`src/rtl/trig_pulse_arbiter.sv`:
```
// trig_pulse_arbiter
// Shares one downstream trigger port between NCH edge-detect channels.
// Each channel holds one pending event. Grants are round-robin, and a
// programmable dead time follows every accepted trigger. The block also
// holds the per-channel veto-last masks and drives the detector valid gates.
//
//   state   | meaning
//   --------+-------------------------------------------------------------
//   S_IDLE  | no trigger offered; grant the next pending channel if any
//   S_OFFER | trig_valid high, trig_ch stable, waiting for trig_ready
//   S_DEAD  | post-trigger dead time; dcnt counts down to 1, then S_IDLE
module trig_pulse_arbiter #(
  parameter int NCH   = 4,
  parameter int CHW   = 2,
  parameter int DEADW = 8
) (
  input  logic                 clk,
  input  logic                 reset,
  input  logic [NCH-1:0]       pulse_in,
  input  logic [NCH-1:0]       enable,
  input  logic                 run,
  input  logic [DEADW-1:0]     deadtime,
  input  logic                 cfg_wr,
  input  logic [CHW-1:0]       cfg_ch,
  input  logic [2:0]           cfg_veto,
  output logic [3*NCH-1:0]     veto_last,
  output logic [NCH-1:0]       valid_out,
  output logic                 trig_valid,
  output logic [CHW-1:0]       trig_ch,
  input  logic                 trig_ready,
  output logic [NCH-1:0]       pending,
  output logic [15:0]          trig_count,
  output logic [15:0]          drop_count
);

  typedef enum logic [1:0] {
    S_IDLE  = 2'd0,
    S_OFFER = 2'd1,
    S_DEAD  = 2'd2
  } state_t;

  state_t           state;
  logic [CHW-1:0]   rr_ptr;
  logic [DEADW-1:0] dcnt;

  logic [NCH-1:0]   new_ev;
  logic [NCH-1:0]   upper_mask;
  logic [NCH-1:0]   hi_req;
  logic [NCH-1:0]   clr;
  logic [NCH-1:0]   drops;
  logic [CHW-1:0]   sel_ch;
  logic [CHW-1:0]   next_ptr;
  logic             grant;
  logic [4:0]       n_drops;
  logic [16:0]      drop_sum;

  assign valid_out = enable & {NCH{run}};
  assign new_ev    = pulse_in & enable & {NCH{run}};

  // Grant only from IDLE, and only on events already registered in pending;
  // pulses arriving this cycle become eligible next cycle.
  assign grant = (state == S_IDLE) && (|pending);

  // Round-robin pick: lowest pending channel at or above rr_ptr, otherwise
  // wrap and take the lowest pending channel overall.
  always_comb begin
    upper_mask = '0;
    for (int i = 0; i < NCH; i++) begin
      upper_mask[i] = (CHW'(i) >= rr_ptr);
    end
    hi_req = pending & upper_mask;
    sel_ch = '0;
    if (|hi_req) begin
      for (int i = NCH - 1; i >= 0; i--) begin
        if (hi_req[i]) sel_ch = CHW'(i);
      end
    end else begin
      for (int i = NCH - 1; i >= 0; i--) begin
        if (pending[i]) sel_ch = CHW'(i);
      end
    end
  end

  // One-hot clear for the channel granted this cycle, plus per-channel drops.
  // A pulse on the channel being granted re-arms pending instead of dropping.
  always_comb begin
    clr     = '0;
    n_drops = '0;
    for (int i = 0; i < NCH; i++) begin
      clr[i] = grant && (sel_ch == CHW'(i));
    end
    drops = new_ev & pending & ~clr;
    for (int i = 0; i < NCH; i++) begin
      n_drops = n_drops + 5'(drops[i]);
    end
    drop_sum = {1'b0, drop_count} + 17'(n_drops);
  end

  // The pointer moves past the channel just accepted, wrapping at NCH-1.
  assign next_ptr = (trig_ch == CHW'(NCH - 1)) ? '0 : trig_ch + CHW'(1);

  // Pending flags and the saturating drop counter.
  always_ff @(posedge clk) begin
    if (reset) begin
      pending    <= '0;
      drop_count <= '0;
    end else begin
      pending <= (pending & ~clr) | new_ev;
      if (drop_sum[16]) begin
        drop_count <= 16'hFFFF;
      end else begin
        drop_count <= drop_sum[15:0];
      end
    end
  end

  // Arbitration FSM with registered trigger outputs and dead-time counter.
  always_ff @(posedge clk) begin
    if (reset) begin
      state      <= S_IDLE;
      trig_valid <= 1'b0;
      trig_ch    <= '0;
      rr_ptr     <= '0;
      dcnt       <= '0;
      trig_count <= '0;
    end else begin
      case (state)
        S_IDLE: begin
          if (grant) begin
            trig_valid <= 1'b1;
            trig_ch    <= sel_ch;
            state      <= S_OFFER;
          end
        end
        S_OFFER: begin
          if (trig_ready) begin
            trig_valid <= 1'b0;
            trig_count <= trig_count + 16'd1;
            rr_ptr     <= next_ptr;
            if (deadtime == '0) begin
              state <= S_IDLE;
            end else begin
              dcnt  <= deadtime;
              state <= S_DEAD;
            end
          end
        end
        S_DEAD: begin
          // Terminal count at 1 so D cycles of dead time precede the next grant.
          if (dcnt <= DEADW'(1)) begin
            dcnt  <= '0;
            state <= S_IDLE;
          end else begin
            dcnt <= dcnt - DEADW'(1);
          end
        end
        default: begin
          state      <= S_IDLE;
          trig_valid <= 1'b0;
        end
      endcase
    end
  end

  // Per-channel veto masks; an out-of-range channel index matches no slice.
  always_ff @(posedge clk) begin
    if (reset) begin
      veto_last <= '0;
    end else if (cfg_wr) begin
      for (int i = 0; i < NCH; i++) begin
        if (cfg_ch == CHW'(i)) veto_last[3*i +: 3] <= cfg_veto;
      end
    end
  end

endmodule

```
`config.mk`:
```
export PLATFORM = ihp-sg13g2
export DESIGN_NAME = trig_pulse_arbiter
export DESIGN_NICKNAME = d
export VERILOG_FILES = /design/src/rtl/trig_pulse_arbiter.sv
export SDC_FILE = /design/constraint.sdc
export NUM_CORES = 1
export LEC_CHECK = 0
export BUFFER_PORTS_ARGS = -buffer_cell sg13g2_buf_2
export CORE_MARGIN = 30
export CORE_UTILIZATION = 53
export CTS_BUF_LIST = sg13g2_buf_4 sg13g2_buf_8
export DETAILED_ROUTE_END_ITERATION = 7
export PLACE_DENSITY = 0.78
export SLEW_MARGIN = 20
export SYNTH_ARGS = -nofsm -noshare
export SYNTH_HDL_FRONTEND = slang
export SYNTH_SLANG_ARGS = --single-unit
```
`constraint.sdc`:
```
create_clock -name clk -period 3 [get_ports clk]
set_input_delay 0.6 -clock clk [delete_from_list [all_inputs] [get_ports clk]]
set_output_delay 0.6 -clock clk [all_outputs]
set_load 0.03 [all_outputs]
```
==> results of run 1 <==
==> state kept, by name (all words and copies together) (netlist names) <==
register,flops
dcnt,8
pending,4
rr_ptr,2
trig_count,16
veto_last,12
drop_count,16
trig_ch,2
trig_valid,1
state,2
==> cells in the mapped netlist, drive strengths merged (11+ instances only) <==
master	number
nand3	14
o21ai	20
dfrbpq	63
a21oi	31
buf	29
nand2	35
and2	18
inv	30
nor2	49
a221oi	18
nand2b	11
nor2b	15
nand4	13
nor3	16
==> stage by stage <==
step	total power [W]	setup WS [ns]	instances
2_1_floorplan	0.00133	0.940	499
3_3_place_gp	0.00137	0.626	572
3_5_place_dp	0.00137	0.522	572
4_1_cts	0.00202	0.792	590
5_1_grt	0.00207	0.532	590
6_report	0.00200	0.760	590
==> worst paths after layout <==
check / cells after the start / to / start
worst max register to register: 11 / drop_count[5] / pending[0]
worst max-delay path: 11 / drop_count[5] / pending[0]
worst min register to register: 2 / veto_last[0] / veto_last[0]
worst min-delay path: 2 / veto_last[0] / veto_last[0]
==> cells by family after synthesis <==
group | Yosys count | share of synthesized area [%]
other | 1 | 0.106
and+or+nand+nor | 201 | 27.0
DFF | 63 | 45.2
buffers and inverters | 59 | 7.88
xor gates and xnor gates | 20 | 4.25
AOI/OAI and AO/OA | 84 | 13.2
muxes | 9 | 2.42
==> critical path: cells and delay by family (launching register included) <==
family | cells | cell delay, ns
and+or+nand+nor | 5 | 0.78
buffers and inverters | 3 | 0.56
AOI/OAI and AO/OA | 3 | 0.50
DFF | 1 | 0.24
==> metal layers <==
metal	wire (microns)	global-route usage [%]	share of wire (%)
Metal2	7430	16.4	53
Metal5	10	0	0.071
Metal4	582	0.0580	4.1
Metal3	6010	9.64	43
==> power by group <==
| part | switching, W | internal (W) |
|---|---|---|
| registers | 0.0000152 | 0.00117 |
| logic | 0.000111 | 0.0000664 |
| clock network | 0.000237 | 0.000402 |
| total | 0.000363 | 0.00164 |
==> final cells by class <==
type                            instances  area (sq um)  area share, %
Clock inverter                          1          5.44         0.0664
Sequential cell                        63          3090           37.7
Multi-Input combinational cell        314          3200           39.1
Timing Repair Buffer                  102           885           10.8
Inverter                               30           163           1.99
Tie cell                               63           457           5.58
Clock buffer                           17           392           4.78
==> flow_summary.toml, run 1 <==
[clock_tree]
cts_max_path_buffers = 2
cts_made_buffers = 17
clkSinkCount = 63
clk_pin_slew_ns = 0.03
htreeDepth = 4
cts_tree = "built"
clkLatencyLatePin_ns = 0.33
ctsHoldBuffers = 0
cts.repair.resized = 0
cts-root-buf = "buf_4"
cts_setup_buffers = 0

[floorplanning]
fp.dieH_microns = 174
io_pins = 81
fp.dieW_microns = 174
start_util_pct = 55.0
tap_cells = 0
die_area_sq_um = 30100
core_area_sq_um = 12400
placementRows = 29

[synth]
ys_top_cells_by_area = "dfrbpq_1 45%, nor2_1 4.8%, a21oi_1 4.0%, a221oi_1 3.8%, nand2_1 3.4%"
syn-mean-instance-area_sq_um = 15.6
synth_cells = 437
ys.warnings.count = 1
ys_seq_elements = 63
synth_area_sq_um = 6830
synth_largest_area_cell = "dfrbpq_1"
yosysUniqueCellTypes = 37
ys_seq_area_share_pct = 45.2
synth_top_flop_cell = "dfrbpq_1"
yosysTopAreaCellShare_pct = 45.2

[sta]
final_max_slew_viol_count = 0
fin_crit_sh_pct = 74.7
slew-limit-headroom_pct = 86.3
whs_ns = 0.304
rsz0062_at_grt = "false"
fmax_mhz = 447
fin_crit_ns = 2.24
worstMarginPinSlew_ns = 0.343
drv_fanout = 1
finalSetupViolCount = 0
finalHoldViolations = 0
tns_ns = 0
clock_skew_ns = 0.00490

[critical_path]
max_stage_delay_ns = 0.29
arrival_ns = 2.42
cp_common_cell = "buf_1"
path_max_fanout = 8
startpoint_type = "flop"
end_kind = "flop"
path_cells = "or4_1, nand2_2, buf_1, a21oi_2, o21ai_1, nor3_2, nor4_2, buf_1, buf_1, nand4_1, a221oi_1"
ff2ff_setup_slack_ns = 0.76
critPathSlowestCell = "or4_1"
cp.required_ns = 3.18
crit_type = "flop to flop"

[power_and_ir_drop]
leakage_nw = 302
powerDensity_nw_per_um2 = 244
irDropWorstVdd_v = 0.00352

[run_status]
outcome = "finished with violations"
violations = "max-fanout violations"

[detailed_routing]
wl_per_cell_microns = 23.8
drt_iter0_markers = 237
viasPerCell = 5.85
ant_nets = 0
drc = 0
drtPass1Iterations = 4
vias = 3454
wl_microns = 14000

[global_routing]
antenna_found_initial = 0
grt_max_degree = 17
groute.usage.overall_pct = 6.33
grt_pass1_vias = 3437
grt_first_pass_wirelength_microns = 22300
overflow = 0

[finish]
finish.utilization_pct = 66.0
fillers = 635
syn_to_final_growth_pct = 19.9
finalNetCount = 617
antenna_cells = 0
drive_gt1_share_pct = 18.8
final_area_sq_um = 8190
final_common_cell = "buf_2"
final_cell_mix = "80 x buf_2, 63 x dfrbpq_1, 63 x tiehi, 45 x nor2_1, 32 x nand2_1"

[worst_hold_path]
hp-class = "flop to flop"

[place]
dpl_cell_area_sq_um = 7790
finalWeightedCongestion = 0.547
hpwl_microns = 11200
portBuffers = 80

[job]
cap_violations = 0
Power figures use the tool's default switching activity.
==> run 2: changes to the inputs <==
Settings changed: CORE_UTILIZATION 53 to 52, PLACE_DENSITY 0.78 to 0.8.
Clock period 3 ns to 2 ns, I/O delays scaled along.
==> flow_summary.toml, run 2 (synthesis results as in run 1) <==
[run_status]
outcome = "finished with violations"
violations = "max-fanout violations"

[floorplanning]
fp.dieW_microns = 175
core_area_sq_um = 13000
io_pins = 81
placementRows = 30
start_util_pct = 52.8
die_area_sq_um = 30500
fp.dieH_microns = 175
tap_cells = 0

[critical_path]
startpoint_type = "flop"
crit_end = "drop_count[7]"
crit_start = "rr_ptr[0]"
cp.required_ns = 2.19
path_depth = 10
path_max_fanout = 8
rr_endpoint = "drop_count[7]"
critPathSlowestCell = "dfrbpq_1"
ff2ff_setup_slack_ns = 0.13
end_kind = "flop"
path_buf_inv = 2
cp_common_cell = "a221oi_1"
r2r-start = "rr_ptr[0]"
crit_type = "flop to flop"
path_cells = "nand2b_1, a221oi_1, nand3b_1, and2_1, a221oi_1, nor4_2, buf_8, buf_1, nand4_1, a221oi_1"
max_stage_delay_ns = 0.26
arrival_ns = 2.06
r2r_cells = 10
path_delay_family = "simple AND/OR/NAND/NOR gates"

[clock_tree]
cts_made_buffers = 17
cts-root-buf = "buf_4"
htreeDepth = 4
cts_max_path_buffers = 2
cts_tree = "built"
clkSinkCount = 63
ctsHoldBuffers = 0
clk_pin_slew_ns = 0.03
clkLatencyLatePin_ns = 0.33

[worst_hold_path]
hp-class = "primary input to flop"

[global_routing]
antenna_found_initial = 0
overflow = 0
groute.usage.overall_pct = 6.47
grt_max_degree = 17
grt_pass1_vias = 3493
grt_first_pass_wirelength_microns = 22700

[detailed_routing]
wl_per_cell_microns = 24.0
drc = 0
drtPass1Iterations = 4
viasPerCell = 5.93
route.metal3.wl_microns = 5770
dr_wl_metal4_microns = 807
ant_nets = 0
wl_microns = 14700
drt_iter0_markers = 276
vias = 3628
wl_metal2_microns = 8120

[power_and_ir_drop]
clkPwrFrac_pct = 31.8
powerDensity_nw_per_um2 = 358
power_w = 0.00301
p_switching_w = 0.000547
irDropWorstVdd_v = 0.00667
seq_power_share_pct = 59.1
p_int_w = 0.00246
swShare_pct = 18.2
comb_power_share_pct = 9.1
leakage_nw = 323

[finish]
syn_to_final_growth_pct = 23.2
drive_gt1_share_pct = 20.3
finalNetCount = 639
top_regs = "drop_count (16), trig_count (16), veto_last (12)"
fillers = 688
final_cell_mix = "82 x buf_2, 63 x tiehi, 58 x dfrbpq_1, 45 x nor2_1, 39 x buf_1"
final_common_cell = "buf_2"
antenna_cells = 0
finish.utilization_pct = 65.0

[sta]
fmax_mhz = 535
whs_ns = 0.227
drv_fanout = 1
final_max_slew_viol_count = 0
setup_slack_ns = 0.129
worstMarginPinSlew_ns = 0.334
fin_crit_sh_pct = 93.5
clock_skew_ns = 0.00448
finalHoldViolations = 0
finalSetupViolCount = 0
fin_crit_ns = 1.87
slew-limit-headroom_pct = 86.7

[place]
finalWeightedCongestion = 0.540
dp_slack_ns = -0.0577
portBuffers = 80
hpwl_microns = 11600

[job]
cap_violations = 0
run 2: changes by cell type in the layout (fill, tap and decap cells not counted), sizes merged:
cell  previous run  this run
buf            119       141
run 2: repair_timing:
action	4_1_cts	5_1_grt
setup buffers	0	8
resized for setup	0	8
endpoints found under the setup margin	0	10
run 2: through the flow:
| stage | cell area, sq um | instances | TNS [ns] |
|---|---|---|---|
| after detailed placement | 7950 | 586 | -0.0975 |
| final | 8420 | 612 | 0 |
| after global placement | 7950 | 586 | 0 |
| after floorplan | 7280 | 499 | 0 |
| after global routing | 8420 | 612 | -0.00701 |
| after CTS | 8350 | 604 | 0 |
run 2: power by group through the flow:
stage          Sequential, W  Clock, W  Combinational (W)
2_1_floorplan        0.00180         0           0.000187
3_3_place_gp         0.00179         0           0.000259
3_5_place_dp         0.00179         0           0.000265
4_1_cts              0.00178  0.000979           0.000267
5_1_grt              0.00178   0.00103           0.000301
6_report             0.00178  0.000957           0.000275
run 2: metal layers:
layer / GRT usage (%) / vias to the layer above / part of all wire [%]
Metal1: - / 1852 / -
Metal2: 17.9 / 1623 / 55
Metal3: 9.01 / 153 / 39
Metal4: 0 / 0 / 5.5
Metal5: 0 / - / 0
run 2: final cells by class:
type | instances | area, sq um | area share (%)
clock buffers | 17 | 392 | 4.65
clock inverters | 1 | 5.44 | 0.0646
inverters | 30 | 165 | 1.96
multi-input cells | 314 | 3210 | 38.1
flip-flops and latches | 63 | 3100 | 36.8
tie cells | 63 | 457 | 5.43
repair buffers | 124 | 1100 | 13.0
run 2: worst min path at each step:
stage / to / cells after the start / start / slack, ns
final: veto_last[6] / 2 / reset / 0.23
after global routing: veto_last[6] / 2 / reset / 0.21
after CTS: veto_last[6] / 2 / reset / 0.21
after detailed placement: veto_last[6] / 2 / veto_last[6] / 0.30
after global placement: veto_last[8] / 2 / veto_last[8] / 0.29
after floorplan: dcnt[7] / 2 / dcnt[7] / 0.28
==> run 3: changes to the inputs <==
Settings changed: CORE_MARGIN 30 to default.
==> flow_summary.toml, run 3 (synthesis results as in run 1) <==
[power_and_ir_drop]
irDropWorstVdd_v = 0.00668
powerDensity_nw_per_um2 = 359
leakage_nw = 298

[detailed_routing]
wl_per_cell_microns = 21.5
drtPass1Iterations = 5
drt_iter0_markers = 213
ant_nets = 0
viasPerCell = 5.82
drc = 0
vias = 3554
wl_microns = 13200

[run_status]
outcome = "finished with violations"
violations = "max-fanout violations"

[critical_path]
r2r_cells = 9
path_max_fanout = 8
cp.required_ns = 2.19
crit_type = "flop to flop"
arrival_ns = 2.01
ff2ff_setup_slack_ns = 0.18
end_kind = "flop"
rr_endpoint = "drop_count[5]"
startpoint_type = "flop"
r2r-start = "pending[0]"

[place]
hpwl_microns = 10400
portBuffers = 80
place_inst = 585
finalWeightedCongestion = 0.536

[clock_tree]
ctsHoldBuffers = 0
cts_tree = "built"
cts_made_buffers = 17
clkSinkCount = 63
htreeDepth = 4
cts_max_path_buffers = 2
cts-root-buf = "buf_4"
clk_pin_slew_ns = 0.03
clkLatencyLatePin_ns = 0.33

[finish]
multi_input_area_sq_um = 3210
final_cell_mix = "85 x buf_2, 63 x dfrbpq_1, 63 x tiehi, 45 x nor2_1, 36 x buf_1"
antenna_cells = 0
finalNetCount = 638
top_regs = "drop_count (16), trig_count (16), veto_last (12)"
finalNonFillerCells = 611
fillers = 646
drive_gt1_share_pct = 19.5
final_common_cell = "buf_2"
syn_to_final_growth_pct = 22.8
regArea_sq_um = 3090

[global_routing]
groute.usage.overall_pct = 8.22
grt_max_degree = 17
grt_pass1_vias = 3466
antenna_found_initial = 0
overflow = 0
grt_first_pass_wirelength_microns = 21200

[sta]
finalHoldViolations = 0
fin_crit_ns = 1.82
drv_fanout = 1
fmax_mhz = 549
clock_skew_ns = 0.00368
worstMarginPinSlew_ns = 0.337
final_max_slew_viol_count = 0
slew-limit-headroom_pct = 86.6
finalSetupViolCount = 0
fin_crit_sh_pct = 91.1
rsz0062_at_grt = "false"
tns_ns = 0

[floorplanning]
io_pins = 81
placementRows = 29
tap_cells = 0
fp.dieW_microns = 150
die_area_sq_um = 22400
fp.dieH_microns = 150
core_area_sq_um = 12500
start_util_pct = 54.6

[worst_hold_path]
whs_endpoint = "pending[3]"
hp-start = "pulse_in[3]"
hold_depth = 3
hp-class = "primary input to flop"

[job]
cap_violations = 0
==> run 3: how the worst max path moves through the flow <==
| stage | startpoint | to | slack (ns) | depth (start not counted) |
|---|---|---|---|---|
| 3_3_place_gp | run | drop_count[11] | 0.10 | 9 |
| 5_1_grt | pending[2] | drop_count[7] | 0.01 | 10 |
| 6_report | pending[0] | drop_count[5] | 0.18 | 9 |
| 2_1_floorplan | pending[0] | drop_count[12] | 0.13 | 12 |
| 3_5_place_dp | run | drop_count[11] | 0.02 | 11 |
| 4_1_cts | pending[1] | drop_count[11] | 0.09 | 10 |
==> run 3: final cells by class <==
type                            instances  share of cell area (%)
Multi-Input combinational cell        314                    38.2
Clock inverter                          1                  0.0649
Tie cell                               63                    5.45
Sequential cell                        63                    36.8
Timing Repair Buffer                  123                    12.9
Clock buffer                           17                    4.67
Inverter                               30                    1.95
==> run 3: worst max-delay path: stages (launching register included) <==
cell	delay, ns
dfrbpq_1	0.27
nor2b_1	0.19
or4_2	0.15
nand2_2	0.08
or4_2	0.27
a221oi_1	0.21
nor4_2	0.10
and2_1	0.14
buf_1	0.13
a221oi_1	0.15
==> run 3: metal layers <==
metal	wire (microns)	vias up	GRT usage, %
Metal1	-	1848	-
Metal2	7280	1598	21.5
Metal3	5460	106	12.4
Metal4	402	2	0
Metal5	9	-	0
==> run 3: power by group <==
part | internal (W) | switching (W) | total [W]
Combinational | 0.000111 | 0.000167 | 0.000278
Sequential | 0.00175 | 0.0000254 | 0.00178
Clock | 0.000603 | 0.000352 | 0.000955
==> run 3: timing repair <==
action / CTS / global route
resized for setup: 0 / 1
endpoints found under the setup margin: 0 / 14
setup buffers: 0 / 8
==> run 3: per-stage QoR <==
step / total power (W) / instance area (sq um) / setup WS (ns) / hold slack [ns] / util [%]
2_1_floorplan: 0.00199 / 7280 / 0.129 / 0.282 / -
3_3_place_gp: 0.00205 / 7930 / 0.102 / 0.297 / 63.3
3_5_place_dp: 0.00206 / 7930 / 0.0183 / 0.302 / 63.3
4_1_cts: 0.00302 / 8320 / 0.0927 / 0.242 / 66.5
5_1_grt: 0.00312 / 8390 / 0.0106 / 0.237 / 67.0
6_report: 0.00301 / 8390 / 0.179 / 0.252 / 67.0
